### src/rtl/arb_pkg.sv
// Shared types and helpers for the round-robin bus arbiter.
package arb_pkg;

  // Arbiter FSM: waiting for a request, or holding a grant.
  typedef enum logic [0:0] {
    StIdle  = 1'b0,
    StGrant = 1'b1
  } arb_state_e;

  // Width of a requester index for a requester count w.
  function automatic int unsigned idx_width(input int unsigned w);
    return $clog2(w);
  endfunction

endpackage

### src/rtl/rr_pick.sv
// Rotating priority search: first set bit of req starting just after last_id.
module rr_pick
  import arb_pkg::*;
#(
  parameter int unsigned W = 4
) (
  input  logic [W-1:0]         req,
  input  logic [$clog2(W)-1:0] last_id,
  output logic                 found,
  output logic [$clog2(W)-1:0] index
);

  localparam int unsigned IW = idx_width(W);

  // W is a power of two, so index arithmetic wraps naturally in IW bits.
  always_comb begin
    logic [IW-1:0] cand;
    found = 1'b0;
    index = '0;
    cand  = '0;
    for (int unsigned k = 1; k <= W; k++) begin
      cand = last_id + IW'(k);
      if (!found && req[cand]) begin
        found = 1'b1;
        index = cand;
      end
    end
  end

endmodule

### src/rtl/team_dmux.sv
// Shared library demux: routes valid/data to slice (W-1-sel); other slices are 0.
module team_dmux #(
  parameter int unsigned W = 4,
  parameter int unsigned N = 16
) (
  input  logic                 valid_i,
  input  logic [N-1:0]         din_i,
  input  logic [$clog2(W)-1:0] sel_i,
  output logic [W-1:0]         valid_o,
  output logic [W*N-1:0]       dout_o
);

  // Reverse-ordered slice routing.
  always_comb begin
    valid_o = '0;
    dout_o  = '0;
    for (int unsigned i = 0; i < W; i++) begin
      if (sel_i == $clog2(W)'(W - 1 - i)) begin
        valid_o[i]       = valid_i;
        dout_o[i*N +: N] = din_i;
      end
    end
  end

endmodule

### src/rtl/team_mux.sv
// Shared library mux: dout is slice (W-1-sel) of the packed input vector.
module team_mux #(
  parameter int unsigned W = 4,
  parameter int unsigned N = 16
) (
  input  logic [W*N-1:0]       din_i,
  input  logic [$clog2(W)-1:0] sel_i,
  output logic [N-1:0]         dout_o
);

  // Reverse-ordered slice select.
  always_comb begin
    dout_o = '0;
    for (int unsigned i = 0; i < W; i++) begin
      if (sel_i == $clog2(W)'(W - 1 - i)) begin
        dout_o = din_i[i*N +: N];
      end
    end
  end

endmodule

### src/rtl/rr_bus_arbiter.sv
// Round-robin arbiter granting W requesters onto one shared bus, with a
// combinational response router back to the requesters.
// Optional: define ARB_BURST_LIMIT_EN to cap each grant at MAX_BURST beats.
module rr_bus_arbiter
  import arb_pkg::*;
#(
  parameter int unsigned W         = 4,
  parameter int unsigned N         = 16,
  parameter int unsigned MAX_BURST = 4
) (
  input  logic                 clk,
  input  logic                 rst_n,
  input  logic [W-1:0]         req,
  input  logic [W*N-1:0]       req_data,
  output logic [W-1:0]         req_ready,
  output logic                 bus_valid,
  output logic [N-1:0]         bus_data,
  output logic [$clog2(W)-1:0] bus_id,
  input  logic                 bus_ready,
  input  logic                 rsp_valid,
  input  logic [$clog2(W)-1:0] rsp_id,
  input  logic [N-1:0]         rsp_data,
  output logic [W-1:0]         req_rsp_valid,
  output logic [W*N-1:0]       req_rsp_data
);

  localparam int unsigned IW = idx_width(W);

  arb_state_e    state_q, state_d;
  logic [IW-1:0] gnt_id_q, gnt_id_d;
  logic [IW-1:0] last_id_q, last_id_d;
  logic          pick_found;
  logic [IW-1:0] pick_id;
  logic [IW-1:0] mux_sel;
  logic [IW-1:0] dmux_sel;
  logic [N-1:0]  mux_data;
  logic          xfer;

  rr_pick #(
    .W(W)
  ) u_pick (
    .req    (req),
    .last_id(last_id_q),
    .found  (pick_found),
    .index  (pick_id)
  );

  // Library blocks select slice W-1-sel, so pre-invert to get slice i for index i.
  assign mux_sel  = IW'(W - 1) - gnt_id_q;
  assign dmux_sel = IW'(W - 1) - rsp_id;

  team_mux #(
    .W(W),
    .N(N)
  ) u_mux (
    .din_i (req_data),
    .sel_i (mux_sel),
    .dout_o(mux_data)
  );

  team_dmux #(
    .W(W),
    .N(N)
  ) u_dmux (
    .valid_i(rsp_valid),
    .din_i  (rsp_data),
    .sel_i  (dmux_sel),
    .valid_o(req_rsp_valid),
    .dout_o (req_rsp_data)
  );

  // Bus-side outputs; all handshake outputs stay quiet outside GRANT.
  always_comb begin
    bus_valid = (state_q == StGrant) && req[gnt_id_q];
    bus_id    = (state_q == StGrant) ? gnt_id_q : '0;
    bus_data  = mux_data;
    xfer      = bus_valid && bus_ready;
    req_ready = xfer ? (W'(1) << gnt_id_q) : '0;
  end

`ifdef ARB_BURST_LIMIT_EN
  localparam int unsigned CW = (MAX_BURST > 1) ? $clog2(MAX_BURST) : 1;

  logic [CW-1:0] beat_cnt_q, beat_cnt_d;
  logic          burst_done;

  assign burst_done = xfer && (beat_cnt_q == CW'(MAX_BURST - 1));
`else
  logic burst_done;
  logic unused_max_burst;

  assign burst_done       = 1'b0;
  assign unused_max_burst = ^MAX_BURST;
`endif

  // Next-state: pick in IDLE, release when the holder drops or the burst cap hits.
  always_comb begin
    state_d   = state_q;
    gnt_id_d  = gnt_id_q;
    last_id_d = last_id_q;
    unique case (state_q)
      StIdle: begin
        if (pick_found) begin
          state_d  = StGrant;
          gnt_id_d = pick_id;
        end
      end
      StGrant: begin
        if (!req[gnt_id_q] || burst_done) begin
          state_d   = StIdle;
          last_id_d = gnt_id_q;
        end
      end
      default: state_d = StIdle;
    endcase
  end

  // FSM and grant bookkeeping; last_id resets to W-1 so the first search starts at 0.
  always_ff @(posedge clk) begin
    if (!rst_n) begin
      state_q   <= StIdle;
      gnt_id_q  <= '0;
      last_id_q <= IW'(W - 1);
    end else begin
      state_q   <= state_d;
      gnt_id_q  <= gnt_id_d;
      last_id_q <= last_id_d;
    end
  end

`ifdef ARB_BURST_LIMIT_EN
  // Beat counter: counts transfers within a grant, cleared whenever the FSM returns to IDLE.
  always_comb begin
    beat_cnt_d = beat_cnt_q;
    if (state_d == StIdle) begin
      beat_cnt_d = '0;
    end else if (xfer) begin
      beat_cnt_d = beat_cnt_q + CW'(1);
    end
  end

  // Beat counter register.
  always_ff @(posedge clk) begin
    if (!rst_n) begin
      beat_cnt_q <= '0;
    end else begin
      beat_cnt_q <= beat_cnt_d;
    end
  end
`endif

endmodule

### config.mk
export PLATFORM = ihp-sg13g2
export DESIGN_NAME = rr_bus_arbiter
export DESIGN_NICKNAME = d
export VERILOG_FILES = /design/src/rtl/arb_pkg.sv /design/src/rtl/rr_pick.sv /design/src/rtl/team_dmux.sv /design/src/rtl/team_mux.sv /design/src/rtl/rr_bus_arbiter.sv
export SDC_FILE = /design/constraint.sdc
export NUM_CORES = 1
export LEC_CHECK = 0
export CORE_MARGIN = 35
export CORE_UTILIZATION = 30
export CTS_BUF_LIST = sg13g2_buf_4 sg13g2_buf_8 sg13g2_buf_16
export DETAILED_ROUTE_END_ITERATION = 8
export DONT_BUFFER_PORTS = 1
export SYNTH_ARGS = -nofsm -noshare
export SYNTH_HDL_FRONTEND = slang
export SYNTH_SLANG_ARGS = --single-unit
### constraint.sdc
create_clock -name clk -period 0.8 [get_ports clk]
set_input_delay 0.16 -clock clk [delete_from_list [all_inputs] [get_ports clk]]
set_output_delay 0.16 -clock clk [all_outputs]
set_load 0.01 [all_outputs]
==> results of run 1 <==
[cell families (layout without fill, tap and decap cells)]
| family | Yosys count | after routing | synth area share (%) |
|---|---|---|---|
| buffers and inverters | 19 | 48 | 7.96 |
| multiplexers | 20 | 20 | 32.8 |
| AND/OR/NAND/NOR | 96 | 96 | 40.9 |
| flip-flops | 5 | 5 | 11.4 |
| other | 1 | 5 | 0.339 |
| AO/OA/AOI/OAI | 15 | 15 | 6.60 |
[worst register-to-register path: cells and delay by family, from the launching register on]
family	cells	stage delay, ps
muxes	1	180
AOI/OAI and AO/OA	2	160
and+or+nand+nor	1	110
DFF	1	200
buffers and inverters	2	180
[power groups by stage]
stage	Combinational, W	Clock (W)	Sequential (W)
after global routing	0.000882	0.000226	0.000411
after detailed placement	0.000750	0	0.000400
after floorplan	0.000574	0	0.000379
final	0.000831	0.000211	0.000408
after CTS	0.000788	0.000217	0.000403
after global placement	0.000746	0	0.000401
[timing repair]
item	in CTS	in global routing
setup endpoints to repair	27	55
pin swaps	1	3
resized for setup	13	14
setup buffers	2	7
[worst max path at each step]
stage	startpoint	cells after the start	end	slack, ps
6_report	gnt_id_q[0]$_SDFFE_PN0P_	4	bus_valid	-220
5_1_grt	gnt_id_q[0]$_SDFFE_PN0P_	5	req_ready[1]	-270
4_1_cts	gnt_id_q[0]$_SDFFE_PN0P_	5	req_ready[3]	-210
3_5_place_dp	gnt_id_q[0]$_SDFFE_PN0P_	5	last_id_q[1]$_SDFFE_PN1P_	-100
3_3_place_gp	gnt_id_q[0]$_SDFFE_PN0P_	4	bus_valid	-70
2_1_floorplan	gnt_id_q[1]$_SDFFE_PN0P_	2	req_ready[0]	10
[sequential cells by signal, summed over array words and instances (netlist names)]
name and count:
last_id_q 2, gnt_id_q 2, state_q 1
[layer usage]
metal   track usage, %  vias up  routed length (µm)
Metal2            13.7      557                5760
Metal5               0        -                   0
Metal4               0        0                  67
Metal1               -      617                   -
Metal3            9.96       21                5200
[cells in the final DEF, fill, tap and decap left out, drive strengths merged]
master / n
a21oi: 6
a221oi: 1
and2: 71
buf: 40
dfrbpq: 5
inv: 8
mux2: 3
mux4: 17
nand2: 4
nand2b: 2
nand3: 2
nor2: 5
nor2b: 4
nor3: 5
nor4: 2
o21ai: 8
or2: 1
tiehi: 5
[metrics by stage]
stage | setup WS (ps) | power (W)
after floorplan | 10.3 | 0.000953
after detailed placement | -101 | 0.00115
final | -215 | 0.00145
after global placement | -72.4 | 0.00115
after CTS | -211 | 0.00141
after global routing | -265 | 0.00152
[final cells by class]
cell class                 instances  area [µm²]  share of cell area [%]
clock inverter                     1        5.44                   0.206
timing repair buffer              37         517                    19.5
multi-input combinational        131        1750                    66.1
inverter                           7        43.5                    1.64
tie                                5        36.3                    1.37
sequential                         5         252                    9.53
clock buffer                       3        43.5                    1.64
==> key figures, run 1 <==
Timing
  – Pins over their fanout limit: 0
  – Maximum frequency from static timing analysis: 985 MHz
  – Count of final setup violators: 25
  – Worst-Margin Slew: 138 ps
  – Worst setup margin: -215 ps
  – Max-Slew Margin vs Limit: 94.5%
  – Post-route worst hold slack: about 67 ps
  – Count of pins over their slew limit: 0
  – Setup TNS after final layout: -3800 ps
  – Number of hold-slack violations in the final timing report: 0
  – Final clock skew: approximately 3.9 ps
  – Post-layout min period: 1020 ps
  – Final clock period utilization by the worst path: 127%
  – RSZ-0062 raised after global routing: yes

Drt
  – Vias per cell: ~6.3
  – Post-route DRC: 0
  – Initial DRT Pass Iterations: 4
  – Remaining antenna violation count after routing: 0
  – Number of DRC violations after detailed-routing iteration 0: 110
  – Routed Wire Length: between 10000 and 15000 µm
  – Post-DR wirelength/cell: roughly 58 µm
  – Number of vias after detailed routing: between 1k and 1.5k

Floorplanning
  – Horizontal die dimension: 155 µm
  – TAP cells: 0
  – Initial cell density of the core: 32.1%
  – Die Height: 155 µm
  – Full die area: 23900 µm²
  – Placeable Area: around 6700 µm²
  – Placement row count: 21
  – Boundary pin count: 181

Clock tree
  – Clock tree from TritonCTS: built
  – Clk Latency, worst-skew pair: 160 ps
  – Number of buffers between clock root and the deepest sink: 2
  – Number of levels the H-tree was split into: 1
  – Number of clock sinks seen by CTS: 5
  – Number of buffers added by the clock tree synthesis step: 3
  – Master cell of the clock root buffer: buf_4
  – CTS Hold Bufs: 0
  – Clock Pin Slew Worst Setup and Hold Paths: ~30 ps

Logic synthesis
  – Gate count after technology mapping: 156
  – Synthesized area divided by synthesized cell count: 13.7 µm²
  – Unique masters post-synth: 24
  – Library cell with the highest instance count after synthesis: and2_1
  – Post-synthesis cell type with the largest combined area: mux4_1
  – Synth top area share: 30.2%
  – Syn Std Cell Area: 2140 µm²
  – Synth top area cells: mux4_1, and2_1, dfrbpq_1
  – FF+latch count, synth: 5
  – Synth cell count leaders: and2_1, mux4_1, o21ai_1
  – Yosys warning count: 1
  – Most frequently used flop master after synthesis: dfrbpq_1
  – Sequential area share after synthesis: around 11%

Place
  – Number of buffer cells added on primary ports: 0
  – Final RePlAce weighted congestion: 0.651
  – Placed cell areas: 2380 µm²
  – Placed insts: about 180
  – Total half-perimeter wirelength after legalization and detailed placement: 10300 µm

Status
  – Outcome: finished with violations
  – Failing checks: setup timing

Layout
  – Fraction of final layout cells sized beyond drive strength 1: 20.1%
  – Final core area utilization: 39.7%
  – Antenna fix cells: 0
  – Layout area overhead: 23.5%
  – Area of all placed cells without fillers: 2650 µm²
  – Number of fill cells in the layout: 427
  – # nets final: between 200 and 300
  – Count of placed standard cells in the final layout, fillers left out: 189

Global route
  – Total global routing track utilization: 5.82%
  – Congestion Overflow GR: 0
  – Pin count of the biggest net entering global routing: 9
  – Number of global-route vias before repair: 1276
  – Wire length of the first global-routing pass: 13900 µm
  – Initial antenna violation count: 0

Setup path
  – Max stage delay on crit path: between 200 and 250 ps
  – Data arrival time at the worst-slack endpoint: 860 ps
  – Type of element launching the critical path: register
  – Crit path required time: 640 ps
  – Worst setup path category: register to primary output
  – Buffers & Inverters on Critical Path: 2
  – Family with the most delay on the worst path: multiplexers
  – FF-to-FF path depth: 6
  – Kind of end point of the critical path: primary output
  – Cell with the largest stage delay on the worst path: mux4_1
  – R2R Path Start: gnt_id_q[0]$_SDFFE_PN0P_
  – Register-to-register path setup slack: -150 ps
  – Largest fanout on the critical path: 3
  – Reg2Reg Capture Point: last_id_q[1]$_SDFFE_PN1P_
  – Cells along the critical path: buf_2, mux4_1, and2_1, buf_4

Pwr
  – Share of power burned in registers: 28.1%
  – PD cells: approximately 550 nW/µm²
  – Sw power: about 0.00047 W
  – LEAKAGE: between 200 and 300 nW
  – Part of the total power dissipated in combinational logic: a little under three fifths
  – VDD IR max: 3400 µV
  – Clk pwr share: 14.6%
  – Switching part of the total power: 32.2%
  – Internal power: 0.000982 W

Flow run
  – Number of max-cap violations: 0

Min path
  – Hold Path Sink: last_id_q[1]$_SDFFE_PN1P_
  – Worst hold path cell count: 1
  – Min-delay worst type: primary input to register
  – Startpoint of the most critical hold path: rst_n
Power figures use the tool's default switching activity.
==> run 2: changes to the inputs <==
--- a/config.mk
+++ b/config.mk
@@ -10,6 +10,8 @@
 export CTS_BUF_LIST = sg13g2_buf_4 sg13g2_buf_8 sg13g2_buf_16
 export DETAILED_ROUTE_END_ITERATION = 8
 export DONT_BUFFER_PORTS = 1
+export GPL_ROUTABILITY_DRIVEN = 0
+export SETUP_SLACK_MARGIN = 0.1
 export SYNTH_ARGS = -nofsm -noshare
 export SYNTH_HDL_FRONTEND = slang
 export SYNTH_SLANG_ARGS = --single-unit
==> run 2 against run 1 <==
The flow still finishes with violations (setup timing). Sequential share of layout area decreased by 1.5 points. Sequential cell count unchanged. Maximum frequency increased by 2.1%. Core utilization increased by 6.9 points. Wire length increased by 5.9%. Global-route usage increased by 0.25 points. Sequential power decreased by 1%. Critical path depth unchanged. Worst setup slack improved by 21 ps. Via count increased by 9.5%. Clock skew increased by 1.4 ps. Register-to-register slack got worse by 30 ps. Critical path type unchanged. Largest power group unchanged.
==> key figures, run 2 (same netlist as run 1, synthesis figures left out) <==
Setup path
  – Largest fanout on the critical path: 2 (was 3)
  – Kind of end point of the critical path: primary output (unchanged)
  – Max stage delay on crit path: 210 ps (was 220 ps)
  – Crit path required time: 640 ps (about the same)
  – Cells along the critical path: buf_8, mux4_1, and2_2, buf_8 (was buf_2, mux4_1, and2_1, buf_4)
  – Most Frequent Cell on Critical Path: buf_8
  – Worst setup path category: register to primary output (unchanged)
  – Data arrival time at the worst-slack endpoint: 830 ps (was 860 ps)
  – Cell with the largest stage delay on the worst path: mux4_1 (unchanged)
  – Type of element launching the critical path: register (unchanged)

Layout
  – Layout area overhead: 45.0% (was 23.5%)
  – Final core area utilization: 46.6% (was 39.7%)
  – Antenna fix cells: 0 (unchanged)
  – Count of placed standard cells in the final layout, fillers left out: 206 (was 189)
  – # nets final: 297 (was 280)
  – Multi-input combinational cell area: 1920 µm² (was 1750 µm²)
  – Most common library cell in the layout ignoring fill and taps: and2_2 (was and2_1)
  – Largest registers: gnt_id_q x2, last_id_q x2, state_q x1 (unchanged)
  – Most frequent cells in the layout: and2_2, buf_8, buf_1 (was and2_1, mux4_1, buf_1)
  – Number of fill cells in the layout: 410 (was 427)
  – Fraction of final layout cells sized beyond drive strength 1: 61.2% (was 20.1%)
  – FF+latch area: 250 µm² (was 252 µm²)

Pwr
  – Total design power: 0.00160 W (was 0.00145 W)
  – Clk pwr share: 13.6% (was 14.6%)
  – Sw power: 0.000509 W (was 0.000467 W)
  – VDD IR max: 3270 µV (was 3400 µV)
  – Internal power: 0.00109 W (was 0.000982 W)
  – LEAKAGE: 251 nW (was 270 nW)
  – Switching part of the total power: 31.8% (was 32.2%)
  – Part of the total power dissipated in combinational logic: 61.2% (was 57.3%)
  – PD cells: 515 nW/µm² (was 548 nW/µm²)
  – Share of power burned in registers: 25.2% (was 28.1%)

Global route
  – Pin count of the biggest net entering global routing: 9 (unchanged)
  – Number of global-route vias before repair: 1352 (was 1276)
  – Total global routing track utilization: 6.07% (was 5.82%)
  – Wire length of the first global-routing pass: 14500 µm (was 13900 µm)
  – Initial antenna violation count: 0 (unchanged)
  – Congestion Overflow GR: 0 (unchanged)

Timing
  – Count of pins over their slew limit: 0 (unchanged)
  – Final clock skew: 5.31 ps (was 3.88 ps)
  – Worst-Margin Slew: 217 ps (was 138 ps)
  – RSZ-0062 raised after global routing: yes (unchanged)
  – Worst setup margin: -194 ps (was -215 ps)
  – Pins over their fanout limit: 0 (unchanged)
  – Count of final setup violators: 28 (was 25)
  – Maximum frequency from static timing analysis: 1010 MHz (was 985 MHz)
  – Setup TNS after final layout: -3910 ps (was -3800 ps)
  – Number of hold-slack violations in the final timing report: 0 (unchanged)
  – Max-Slew Margin vs Limit: 91.3% (was 94.5%)
  – Final clock period utilization by the worst path: 124% (was 127%)
  – Post-layout min period: 994 ps (was 1020 ps)

Drt
  – Vias per cell: 6.35 (was 6.32)
  – Routed Wire Length: 11700 µm (was 11000 µm)
  – Initial DRT Pass Iterations: 4 (unchanged)
  – Post-DR wirelength/cell: 56.7 µm (was 58.4 µm)
  – Post-route DRC: 0 (unchanged)
  – Number of vias after detailed routing: 1308 (was 1195)
  – Remaining antenna violation count after routing: 0 (unchanged)
  – Number of DRC violations after detailed-routing iteration 0: 56 (was 110)

Clock tree
  – Master cell of the clock root buffer: buf_4 (unchanged)
  – Number of buffers added by the clock tree synthesis step: 3 (unchanged)
  – CTS Hold Bufs: 0 (unchanged)
  – Number of levels the H-tree was split into: 1 (unchanged)
  – Number of buffers between clock root and the deepest sink: 2 (unchanged)
  – Clock tree from TritonCTS: built (unchanged)
  – Clk Latency, worst-skew pair: 160 ps (about the same)
  – Clock Pin Slew Worst Setup and Hold Paths: 30 ps (about the same)
  – Number of clock sinks seen by CTS: 5 (unchanged)

Place
  – Number of buffer cells added on primary ports: 0 (unchanged)
  – Placed insts: 177 (unchanged)
  – Total half-perimeter wirelength after legalization and detailed placement: 10100 µm (was 10300 µm)
  – Post-placement worst setup slack: -64.3 ps (was -101 ps)

Floorplanning
  – Placement row count: 21 (unchanged)
  – Boundary pin count: 181 (unchanged)
  – Horizontal die dimension: 155 µm (unchanged)
  – Initial cell density of the core: 32.1% (unchanged)
  – Full die area: 23900 µm² (unchanged)
  – TAP cells: 0 (unchanged)
  – Die Height: 155 µm (unchanged)
  – Placeable Area: 6670 µm² (unchanged)

Status
  – Outcome: finished with violations (unchanged)
  – Failing checks: setup timing (unchanged)

Flow run
  – Number of max-cap violations: 0 (unchanged)

Min path
  – Min-delay worst type: primary input to register (unchanged)
-- run 2: stage by stage --
stage / hold slack (ps) / cell area (µm²)
6_report: 66.3 / 3110
5_1_grt: 64.5 / 3110
4_1_cts: 65.6 / 2920
3_5_place_dp: 232 / 2420
3_3_place_gp: 233 / 2420
2_1_floorplan: 225 / 2230
-- run 2: path summary, 6_finish.rpt --
kind,from,slack (ps),cells past startpoint,endpoint
max,gnt_id_q[0]$_SDFFE_PN0P_,-190,4,bus_valid
min reg2reg,last_id_q[0]$_SDFFE_PN1P_,420,3,gnt_id_q[0]$_SDFFE_PN0P_
max reg2reg,gnt_id_q[0]$_SDFFE_PN0P_,-180,8,state_q$_SDFF_PN0_
min,rst_n,70,1,last_id_q[1]$_SDFFE_PN1P_
-- run 2: layout make-up --
type / instances / share of cell area [%]
tie: 5 / 1.17
clock buffer: 3 / 1.40
clock inverter: 1 / 0.175
sequential: 5 / 8.06
timing repair buffer: 54 / 25.9
multi-input combinational: 131 / 61.6
inverter: 7 / 1.69
-- run 2: power groups by stage --
stage / registers, W / clock network (W) / logic (W)
2_1_floorplan: 0.000382 / 0 / 0.000588
3_3_place_gp: 0.000403 / 0 / 0.000756
3_5_place_dp: 0.000404 / 0 / 0.000758
4_1_cts: 0.000404 / 0.000221 / 0.000924
5_1_grt: 0.000408 / 0.000229 / 0.00104
6_report: 0.000404 / 0.000217 / 0.000980
-- run 2: routing by layer --
metal	vias up	GRT usage [%]	routed length, µm
Metal5	-	0	0
Metal4	0	0	398
Metal3	44	7.89	3890
Metal2	612	17.4	7400
Metal1	652	-	-
-- run 2: critical path: cells and delay by family (launching register included) --
family                 cells  cell delay [ps]
multiplexers               1              210
flip-flops                 1              200
buffers and inverters      2              150
AND/OR/NAND/NOR            1              100
-- run 2: repair_timing --
action	4_1_cts	5_1_grt
setup buffers	21	4
endpoints found under the setup margin	81	86
gates resized for setup	61	54
hold endpoints to repair	0	0
cloned	0	0
pin swaps	34	38
